## src/rtl/uart_pkg.sv

```systemverilog
// Shared UART definitions: receiver FSM states, frame width and baud divisor helper.
package uart_pkg;

    typedef enum logic [1:0] {
        IDLE,
        START,
        DATA,
        STOP
    } uart_rx_state_t;

    localparam int UART_DATA_BITS = 8;

    // System clocks per serial bit, truncated; shared with the transmitter.
    function automatic int unsigned clks_per_bit(input int unsigned freq, input int unsigned baud);
        return freq / baud;
    endfunction

endpackage

```

## src/rtl/sync_2ff.sv

```systemverilog
// Generic two-flop synchronizer for asynchronous inputs; resets to all ones.
// Latency: two clk_i cycles from input change to q_o.
module sync_2ff #(
    parameter int WIDTH = 1
) (
    input  logic             clk_i,
    input  logic             rst_i,
    input  logic [WIDTH-1:0] d_i,
    output logic [WIDTH-1:0] q_o
);

    logic [WIDTH-1:0] meta_q;
    logic [WIDTH-1:0] sync_q;

    always_ff @(posedge clk_i or posedge rst_i) begin
        if (rst_i) begin
            meta_q <= '1;
            sync_q <= '1;
        end else begin
            meta_q <= d_i;
            sync_q <= meta_q;
        end
    end

    assign q_o = sync_q;

endmodule

```

## src/rtl/uart_rx_deser.sv

```systemverilog
// 8N1 UART receiver feeding a single-entry valid/ready output register.
// Byte or error pulse appears one cycle after the stop sample; a full, undrained register drops the new byte.
module uart_rx_deser
    import uart_pkg::*;
#(
    parameter int unsigned CLOCK_FREQUENCY = 500_000_000,
    parameter int unsigned BAUD_RATE       = 115200
) (
    input  logic                      CLK,
    input  logic                      RST,
    input  logic                      UART_RX_DSER,
    output logic [UART_DATA_BITS-1:0] RX_DATA,
    output logic                      RX_VALID,
    input  logic                      RX_READY,
    output logic                      RX_FERR,
    output logic                      RX_OVERRUN
);

    localparam int unsigned      CPB      = clks_per_bit(CLOCK_FREQUENCY, BAUD_RATE);
    localparam int               CNT_W    = $clog2(CPB);
    localparam logic [CNT_W-1:0] CNT_LAST = CNT_W'(CPB - 1);
    localparam logic [CNT_W-1:0] CNT_HALF = CNT_W'(CPB / 2 - 1);

    logic                      rx_s;

    uart_rx_state_t            state_q, state_d;
    logic [CNT_W-1:0]          cnt_q, cnt_d;
    logic [2:0]                bidx_q, bidx_d;
    logic [UART_DATA_BITS-1:0] shift_q, shift_d;
    logic                      frame_done;
    logic                      stop_hi;

    logic [UART_DATA_BITS-1:0] data_q, data_d;
    logic                      valid_q, valid_d;
    logic                      ferr_q, ferr_d;
    logic                      ovr_q, ovr_d;
    logic                      can_load;

    sync_2ff #(
        .WIDTH (1)
    ) u_rx_sync (
        .clk_i (CLK),
        .rst_i (RST),
        .d_i   (UART_RX_DSER),
        .q_o   (rx_s)
    );

    always_ff @(posedge CLK or posedge RST) begin
        if (RST) begin
            state_q <= IDLE;
            cnt_q   <= '0;
            bidx_q  <= '0;
            shift_q <= '0;
        end else begin
            state_q <= state_d;
            cnt_q   <= cnt_d;
            bidx_q  <= bidx_d;
            shift_q <= shift_d;
        end
    end

    always_comb begin
        state_d    = state_q;
        cnt_d      = cnt_q;
        bidx_d     = bidx_q;
        shift_d    = shift_q;
        frame_done = 1'b0;
        stop_hi    = 1'b0;

        case (state_q)
            IDLE: begin
                if (!rx_s) begin
                    state_d = START;
                    cnt_d   = '0;
                end
            end

            // Mid-bit check of the start bit filters short low glitches.
            START: begin
                if (cnt_q == CNT_HALF) begin
                    cnt_d = '0;
                    if (!rx_s) begin
                        state_d = DATA;
                        bidx_d  = '0;
                    end else begin
                        state_d = IDLE;
                    end
                end else begin
                    cnt_d = cnt_q + CNT_W'(1);
                end
            end

            DATA: begin
                if (cnt_q == CNT_LAST) begin
                    cnt_d           = '0;
                    shift_d[bidx_q] = rx_s;
                    bidx_d          = bidx_q + 3'd1;
                    if (bidx_q == 3'd7) begin
                        state_d = STOP;
                    end
                end else begin
                    cnt_d = cnt_q + CNT_W'(1);
                end
            end

            STOP: begin
                if (cnt_q == CNT_LAST) begin
                    cnt_d      = '0;
                    state_d    = IDLE;
                    frame_done = 1'b1;
                    stop_hi    = rx_s;
                end else begin
                    cnt_d = cnt_q + CNT_W'(1);
                end
            end

            default: begin
                state_d = IDLE;
                cnt_d   = '0;
            end
        endcase
    end

    // A byte may land in the same cycle the consumer drains the old one.
    assign can_load = !valid_q || RX_READY;

    always_comb begin
        data_d  = data_q;
        valid_d = valid_q;
        ferr_d  = 1'b0;
        ovr_d   = 1'b0;

        if (valid_q && RX_READY) begin
            valid_d = 1'b0;
        end

        if (frame_done) begin
            if (!stop_hi) begin
                ferr_d = 1'b1;
            end else if (can_load) begin
                data_d  = shift_q;
                valid_d = 1'b1;
            end else begin
                ovr_d = 1'b1;
            end
        end
    end

    always_ff @(posedge CLK or posedge RST) begin
        if (RST) begin
            data_q  <= '0;
            valid_q <= 1'b0;
            ferr_q  <= 1'b0;
            ovr_q   <= 1'b0;
        end else begin
            data_q  <= data_d;
            valid_q <= valid_d;
            ferr_q  <= ferr_d;
            ovr_q   <= ovr_d;
        end
    end

    assign RX_DATA    = data_q;
    assign RX_VALID   = valid_q;
    assign RX_FERR    = ferr_q;
    assign RX_OVERRUN = ovr_q;

endmodule

```

## config.mk

```make
export PLATFORM = asap7
export DESIGN_NAME = uart_rx_deser
export DESIGN_NICKNAME = d
export VERILOG_FILES = /design/src/rtl/uart_pkg.sv /design/src/rtl/sync_2ff.sv /design/src/rtl/uart_rx_deser.sv
export SDC_FILE = /design/constraint.sdc
export NUM_CORES = 1
export LEC_CHECK = 0
export BUFFER_PORTS_ARGS = -buffer_cell BUFx2_ASAP7_75t_R
export CAP_MARGIN = 15
export CELL_PAD_IN_SITES_DETAIL_PLACEMENT = 1
export CELL_PAD_IN_SITES_GLOBAL_PLACEMENT = 1
export CORE_MARGIN = 2.5
export CORE_UTILIZATION = 40
export CORNER = BC
export CTS_BUF_LIST = BUFx8_ASAP7_75t_R
export DETAILED_ROUTE_END_ITERATION = 8
export PLACE_DENSITY_LB_ADDON = 0.1
export SYNTH_ARGS = -nofsm -noshare
export SYNTH_HDL_FRONTEND = slang
export SYNTH_SLANG_ARGS = --single-unit
```

## constraint.sdc

```tcl
# times in ps, capacitances in fF
create_clock -name CLK -period 200 [get_ports CLK]
set_input_delay 20 -clock CLK [delete_from_list [all_inputs] [get_ports CLK]]
set_output_delay 20 -clock CLK [all_outputs]
set_load 1 [all_outputs]
```

==> flow_metrics.tcl, run 1 <==
set metrics [dict create \
    status "finished clean" \
    critPathArrivalTime_ps 217 \
    ant_nets 0 \
    grt_overflow 0 \
    setup_viol 0 \
    root_buffer "BUFx8" \
    utilization_pct 52.16 \
    p_per_area_nw_per_um2 11580 \
    drv_slew 0 \
    synthesis.area_um2 30.09 \
    rows 31 \
    io_pins 15 \
    wl_per_cell_um 1.678 \
    grt_pass1_wl_um 979 \
    syn_avg_cell_area_um2 0.1461 \
    globalRouteTotalUtil_pct 4.029 \
    crit_type "reg2reg" \
    finalCriticalPeriod_ps 195.4 \
    crit_start "cnt_q[8]" \
    die_w_um 13.67 \
    cts_tree "done" \
    hold_class "in2reg" \
    yosysWarnings 1 \
    core_um2 71.86 \
    hold_start "RX_READY" \
    finClkSkew_ps 2.515 \
    ff2ff_setup_slack_ps 5 \
    cts_setup_buffers 0 \
    required_ps 222 \
    drt_iter0_drc 54 \
    diodes 0 \
    first_pass_iters 3 \
    rr_worst_depth 5 \
    cts_max_level 2 \
    synth_seq_cells 39 \
    max_freq_mhz 5118 \
    syn2layout_area_growth_pct 24.56 \
    synthDistinctLibCells 30 \
    vias_per_cell 6.014 \
    cp-end-kind "register" \
    maxSlewHeadroom_pct 77.14 \
    r2r-start "cnt_q[8]" \
    synthCells 206 \
    rsz0062_at_grt "yes" \
    cp-start-kind "register" \
    routed_wl_um 584 \
    drcViolationCount 0 \
    dpl.hpwl_um 464.3 \
    cts_buffers 5 \
    power_mw 0.4342 \
    maxCapViolations 0 \
    fin_nets 289 \
    cts_buffer_depth 2 \
    worstPathMaxFanout 8 \
    clk_latency_ps 37 \
    port_buffers 14 \
    place_congestion 0.5411 \
    grt_max_degree 27 \
    finalCritPeriodShare_pct 97.70 \
    max_slew.worst_pin.slew_ps 73.15 \
    cellLeakagePower_nw 21.50 \
    via_count 2093 \
    grt_pass1_vias 1980 \
    timing.rr.end "RX_DATA[2]" \
    finalHoldViolCount 0 \
    final.setup.tns_ps 0 \
    seq_area_frac_synth_pct 49.13 \
    peakVddDrop_mv 4.019 \
    die_h_um 13.67 \
    hold_path_end "RX_VALID" \
    start_util_pct 41.87 \
    cts_sinks 39 \
    die-area_um2 187.0 \
    clkSlewWorstSetupHoldPaths_ps 13 \
    drive_gt1_share_pct 32.17 \
    holdPathStages 3 \
]
==> repair_timing <==
item	CTS	global route
hold endpoints to repair	7	0
resized for setup	0	4
hold buffers	3	0
setup endpoints to repair	0	15
==> per-layer routing <==
metal | vias up | GRT usage [%] | routed length [µm]
M7 | - | 0 | 0
M6 | 0 | 0 | 0
M5 | 0 | 0.7914 | 8
M4 | 12 | 1.035 | 33
M3 | 70 | 7.987 | 285
M2 | 1200 | 9.668 | 257
M1 | 811 | - | -
==> registers in the layout (all words and copies together), names as in the netlist <==
name	cells
RX_DATA	8
RX_FERR	1
RX_OVERRUN	1
RX_VALID	1
bidx_q	3
cnt_q	13
shift_q	8
state_q	2
u_rx_sync.meta_q	1
u_rx_sync.q_o	1
==> layout make-up <==
| cell class | instances | area [µm²] |
|---|---|---|
| clock inverters | 3 | 0.1895 |
| tie cells | 39 | 1.706 |
| repair buffers | 41 | 3.397 |
| well taps | 62 | 1.808 |
| inverters | 26 | 1.137 |
| fillers | 518 | 34.38 |
| flip-flops and latches | 39 | 14.78 |
| multi-input cells | 133 | 13.59 |
| clock buffers | 5 | 0.8748 |
==> worst max-delay path by stage <==
stage / to / slack (ps)
after floorplan: cnt_q[7] / -5
after global placement: RX_DATA[6] / 5
after detailed placement: RX_DATA[6] / 3
after CTS: RX_DATA[2] / 0.7
after global routing: RX_DATA[3] / -0.2
final: RX_DATA[2] / 5
==> cells in the mapped netlist (all sizes together) <==
cell / n / area [µm²]
AO211: 1 / 0.2333
OR3: 17 / 1.487
NAND2: 9 / 0.7873
OR2: 4 / 0.4374
AOI22: 4 / 0.5832
BUF: 7 / 0.5978
NOR2: 7 / 0.6124
OA21: 3 / 0.3062
TIEHI: 1 / 0.04374
OAI21: 15 / 1.750
AND3: 12 / 1.050
OR5: 2 / 0.2333
AND2: 25 / 2.187
OA211: 2 / 0.2333
INV: 26 / 1.137
OA22: 1 / 0.1458
AND4: 2 / 0.2041
NAND3: 1 / 0.1604
AND5: 2 / 0.2333
AO21: 9 / 0.7873
XOR2: 2 / 0.3208
AO221: 1 / 0.1458
OR4: 4 / 0.4228
DFFASRHQN: 39 / 14.78
XNOR2: 1 / 0.1604
AOI21: 9 / 1.050
==> logic make-up (layout without fill, tap and decap cells) <==
family	Yosys count	in the layout	synth area share, %
flops	39	39	49.13
xor+xnor	3	3	1.599
compound gates	45	45	17.39
simple gates	85	85	25.97
other cells	1	39	0.1453
buf+inv	33	75	5.766
==> cell usage in the layout (no fill, tap or decap), types with 3 or more instances in the layout <==
cell,synthesis,final
AOI21x1,9,9
OR2x2,3,3
OAI21x1,15,15
OR4x2,1,3
AOI22x1,4,4
AND3x1,12,12
BUFx8,0,5
OA21x2,3,3
NAND2x1,9,9
BUFx2,5,17
TIEHIx1,1,39
AO21x1,9,9
OR3x1,17,17
NOR2x1,7,7
DFFASRHQNx1,39,39
BUFx3,1,23
AND2x2,25,25
INVx1,26,27
==> power breakdown <==
| group | switching [mW] | leakage (nW) | internal [mW] |
|---|---|---|---|
| clock network | 0.105 | 0.875 | 0.119 |
| registers | 0.000353 | 4.26 | 0.190 |
| logic | 0.0161 | 16.4 | 0.00445 |
==> worst max-delay path: stages (launching register included) <==
cell and delay (ps):
DFFASRHQNx1 50, AND4x2 34, NAND3x1 15, OR5x2 51, AND2x2 21, AOI21x1 8
==> through the flow <==
step | hold WS, ps | std cells | area (µm²) | setup slack [ps]
after global placement | 21.14 | 337 | 36.14 | 5.493
final | 4.561 | 348 | 37.49 | 4.595
after detailed placement | 21.57 | 337 | 36.14 | 3.037
after floorplan | 10.03 | 244 | 31.77 | -4.557
after global routing | 3.517 | 348 | 37.49 | -0.1926
after CTS | 4.355 | 348 | 37.43 | 0.6729
No activity file was read; power rests on OpenSTA's default activity.
==> run 2, diff against run 1 <==
==> constraint.sdc (replaced) <==
# times in ps, capacitances in fF
create_clock -name CLK -period 200 [get_ports CLK]
set_input_delay 40 -clock CLK [delete_from_list [all_inputs] [get_ports CLK]]
set_output_delay 40 -clock CLK [all_outputs]
set_load 1 [all_outputs]
==> flow_metrics.tcl, run 2 (same netlist as run 1, synthesis figures left out) <==
set metrics [dict create \
    via_count 2044 \
    setup_viol 0 \
    grt_pass1_wl_um 984 \
    cp-end-kind "register" \
    drive_gt1_share_pct 31.80 \
    first_pass_iters 3 \
    hold_class "in2reg" \
    cts_setup_buffers 0 \
    grt_overflow 0 \
    max_stage_delay_ps 44 \
    crit_type "reg2reg" \
    finalCriticalPeriod_ps 193.7 \
    path_delay_family "simple AND/OR/NAND/NOR gates" \
    p_per_area_nw_per_um2 12620 \
    max_freq_mhz 5162 \
    port_buffers 14 \
    clkSlewWorstSetupHoldPaths_ps 13 \
    rows 31 \
    start_util_pct 41.87 \
    layout.area.seq_um2 14.78 \
    die_w_um 13.67 \
    fin_nets 286 \
    routed_wl_um 588 \
    final.setup.tns_ps 0 \
    final_cell_mix "DFFASRHQNx1, TIEHIx1, INVx1" \
    worstPathMaxFanout 5 \
    cts_tree "done" \
    fill_cells 517 \
    critPathArrivalTime_ps 218 \
    ant_nets 0 \
    syn2layout_area_growth_pct 24.86 \
    die-area_um2 187.0 \
    drcViolationCount 0 \
    wl_per_cell_um 1.704 \
    root_buffer "BUFx8" \
    cp-start-kind "register" \
    slowest_stage "DFFASRHQNx1" \
    finalCritPeriodShare_pct 96.86 \
    cts_sinks 39 \
    cts_buffers 5 \
    peakVddDrop_mv 4.532 \
    largest_register_ffs 13 \
    cp_cell_sequence "OR4x2 > BUFx6f > NOR2x1 > AND3x1 > OA211x2 > OA22x2" \
    finalHoldViolCount 0 \
    cts_max_level 2 \
    routed.top_layer "M5" \
    die_h_um 13.67 \
    hold_buffers 0 \
    globalRouteTotalUtil_pct 4.088 \
    rsz0062_at_grt "no" \
    required_ps 224 \
    drt_iter0_drc 27 \
    grt_pass1_vias 1985 \
    regMostFlops "cnt_q" \
    cellLeakagePower_nw 21.70 \
    maxSlewHeadroom_pct 75.30 \
    grt_max_degree 27 \
    io_pins 15 \
    cts_buffer_depth 2 \
    whs_ps 1.408 \
    dp_slack_ps 1.713 \
    wl_m2_um 251 \
    status "finished clean" \
    ctsResizeCount 0 \
    vias_per_cell 5.925 \
    dr_wl_m3_um 291 \
    maxCapViolations 0 \
    dpl.hpwl_um 475.3 \
    max_slew.worst_pin.slew_ps 79.05 \
    wl_m4_um 34 \
    multiInputGateArea_um2 13.59 \
    clk_latency_ps 37 \
    drv_slew 0 \
    setup_ws_ps 6.275 \
    core_um2 71.86 \
    place_congestion 0.5420 \
    diodes 0 \
    finClkSkew_ps 2.356 \
    crit_buf_inv 1 \
]
run 2: final cells by class:
| class | count | share of cell area [%] |
|---|---|---|
| Tie cell | 39 | 4.540 |
| Timing Repair Buffer | 38 | 8.615 |
| Multi-Input combinational cell | 133 | 36.17 |
| Sequential cell | 39 | 39.35 |
| Clock buffer | 7 | 3.260 |
| Clock inverter | 1 | 0.2328 |
| Inverter | 26 | 3.027 |
| Tap cell | 62 | 4.812 |
run 2: worst register-to-register path, stage by stage, from the launching register on:
cell and delay (ps):
DFFASRHQNx1 44, OR4x2 37, BUFx6f 17, NOR2x1 12
AND3x1 30, OA211x2 25, OA22x2 16
run 2: final timing paths:
path	end	slack, ps	cells after the start	from
worst max-delay path	bidx_q[2]	6	6	cnt_q[5]
worst min-delay path	u_rx_sync.meta_q	1	1	UART_RX_DSER
worst max register to register	bidx_q[2]	6	6	cnt_q[5]
worst min register to register	u_rx_sync.q_o	33	1	u_rx_sync.meta_q
max in group asynchronous	bidx_q[1]	128	3	RST
min in group asynchronous	cnt_q[10]	19	2	RST
run 2: where the power goes:
group / switching [mW] / internal (mW) / leakage, nW
logic: 0.0161 / 0.00392 / 16.3
clock network: 0.104 / 0.161 / 1.13
registers: 0.000374 / 0.190 / 4.26
total: 0.120 / 0.354 / 21.7
run 2: stage by stage:
step	std cells	utilization, %	total power [mW]	instance area [µm²]
final	345	52.28	0.4743	37.57
after CTS	345	52.20	0.4768	37.51
after floorplan	244	-	0.2083	31.77
after detailed placement	337	50.38	0.2142	36.20
after global routing	345	52.28	0.4866	37.57
after global placement	337	50.38	0.2141	36.20
run 2: layer usage:
layer / GRT usage [%] / vias up
M1: - / 805
M2: 9.622 / 1158
M3: 8.036 / 67
M4: 1.165 / 14
M5: 0.9892 / 0
M6: 0 / 0
M7: 0 / -
==> run 3, diff against run 2 <==
Settings changed: ABC_AREA set to 1.
==> flow_metrics.tcl, run 3 <==
set metrics [dict create \
    status "finished clean" \
    required_ps 224 \
    setup_viol 0 \
    place_congestion 0.5394 \
    diodes 0 \
    cts_buffer_depth 2 \
    yosysMostFrequentCell "INVx1" \
    rows 35 \
    max_slew.worst_pin.slew_ps 63.49 \
    finalHoldViolCount 0 \
    routed_wl_um 720 \
    start_util_pct 42.06 \
    grt_max_degree 22 \
    drv_slew 0 \
    fin_nets 364 \
    maxSlewHeadroom_pct 80.16 \
    wl_m4_um 30 \
    syn2layout_area_growth_pct 20.68 \
    max_freq_mhz 5243 \
    cts_tree "done" \
    dpl_cell_area_um2 45.04 \
    cts_buffers 5 \
    via_count 2478 \
    syn_avg_cell_area_um2 0.1405 \
    core_um2 92.87 \
    utilization_pct 50.75 \
    synth_seq_cells 39 \
    final_area_um2 47.14 \
    first_pass_iters 2 \
    dp_slack_ps 4.369 \
    synth_top_area_share_pct 37.85 \
    grt_overflow 0 \
    synth_commonest_cells "INVx1, NAND2x1, DFFASRHQNx1" \
    async_flop_share_pct 100.0 \
    crit_type "reg2reg" \
    maxCapViolations 0 \
    finalCriticalPeriod_ps 190.7 \
    hold_class "in2reg" \
    cellLeakagePower_nw 25.72 \
    synth_ff_type "DFFASRHQNx1" \
    cts_sinks 39 \
    synth_largest_area_cell "DFFASRHQNx1" \
    wl_per_cell_um 1.671 \
    setup_ws_ps 9.283 \
    peakVddDrop_mv 5.838 \
    vias_per_cell 5.749 \
    synth.area.top_cells "DFFASRHQNx1, NAND2x1, NOR2x1" \
    grt_pass1_wl_um 1164 \
    holdPathStages 2 \
    rsz0062_at_grt "no" \
    die-area_um2 221.4 \
    grt_pass1_vias 2312 \
    clkSlewWorstSetupHoldPaths_ps 16 \
    cp-end-kind "register" \
    critPathArrivalTime_ps 215 \
    wl_m2_um 345 \
    whs_ps 12.05 \
    ant_nets 0 \
    drcViolationCount 0 \
    io_pins 15 \
    synthDistinctLibCells 30 \
    root_buffer "BUFx8" \
    dpl.hpwl_um 583.7 \
    drive_gt1_share_pct 27.70 \
    cts_max_level 2 \
    yosysWarnings 1 \
    die_w_um 14.88 \
    clk_latency_ps 38 \
    dr_wl_m3_um 334 \
    cp-start-kind "register" \
    p_per_area_nw_per_um2 9531 \
    seq_area_frac_synth_pct 37.85 \
    synthCells 278 \
    die_h_um 14.88 \
    port_buffers 14 \
    largest_register_ffs 13 \
    regMostFlops "cnt_q" \
    mostFrequentLayoutCell "INVx1" \
    finClkSkew_ps 3.426 \
    fill_cells 650 \
    worstPathMaxFanout 4 \
    globalRouteTotalUtil_pct 3.941 \
    final_cell_mix "INVx1, NAND2x1, DFFASRHQNx1, TIEHIx1, NOR2x1" \
    rr_worst_depth 9 \
    synthesis.area_um2 39.06 \
    drt_iter0_drc 58 \
    final.setup.tns_ps 0 \
    finalCritPeriodShare_pct 95.36 \
]
run 3: stage by stage:
| stage | power (mW) | cells |
|---|---|---|
| 6_report | 0.4493 | 431 |
| 2_1_floorplan | 0.1902 | 316 |
| 5_1_grt | 0.4640 | 431 |
| 4_1_cts | 0.4530 | 424 |
| 3_3_place_gp | 0.1960 | 416 |
| 3_5_place_dp | 0.1961 | 416 |
run 3: per-layer routing:
metal	track usage, %	part of all wire (%)	vias up
M7	0	0	-
M6	0	0	0
M5	0.7829	1.4	0
M4	0.9617	4.2	10
M3	7.277	46	67
M2	10.08	48	1410
M1	-	-	991
run 3: what timing repair did:
item	in CTS	in global routing
setup endpoints to repair	0	15
setup buffers	0	5
resized for setup	0	2
endpoints found under the hold margin	0	1
hold buffers	0	1
run 3: cell type report:
type | count | area, µm² | area share, %
Clock buffer | 6 | 1.050 | 2.227
Clock inverter | 2 | 0.1895 | 0.4021
Inverter | 50 | 2.391 | 5.073
Multi-Input combinational cell | 182 | 21.37 | 45.34
Sequential cell | 39 | 14.78 | 31.36
Tap cell | 70 | 2.041 | 4.330
Tie cell | 39 | 1.706 | 3.619
Timing Repair Buffer | 43 | 3.601 | 7.640
run 3: where the power goes:
part | leakage [nW] | switching (mW) | internal (mW) | total, mW
sequential | 4.01 | 0.000712 | 0.170 | 0.171
clock | 1.06 | 0.114 | 0.143 | 0.257
combinational | 20.7 | 0.0176 | 0.00419 | 0.0218
total | 25.7 | 0.132 | 0.317 | 0.449
run 3: worst paths after layout:
kind                             startpoint          endpoint  slack (ps)
max reg2reg                        cnt_q[0]          cnt_q[1]           9
min reg2reg                u_rx_sync.meta_q     u_rx_sync.q_o          31
max                                cnt_q[0]          cnt_q[1]           9
max in group asynchronous               RST          cnt_q[0]         129
min in group asynchronous               RST        shift_q[2]          15
min                            UART_RX_DSER  u_rx_sync.meta_q          12
run 3: cells by family (layout without fill, tap and decap cells):
group / count (synthesis) / count (layout) / share of synthesized area (%)
AND/OR/NAND/NOR: 127 / 128 / 36.99
buffers and inverters: 57 / 101 / 8.212
AO/OA/AOI/OAI: 47 / 47 / 13.96
flip-flops: 39 / 39 / 37.85
XOR/XNOR: 7 / 7 / 2.874
other: 1 / 39 / 0.1120
run 3: worst max-delay path, cell delays in order (launching register included):
cell and delay, ps:
DFFASRHQNx1 54, BUFx3 20, NOR2x1 10, INVx1 11
NOR2x1 9, NAND2x1 13, OAI21x1 16, NAND2x2 19
NOR2x2 15, NOR2x1 9
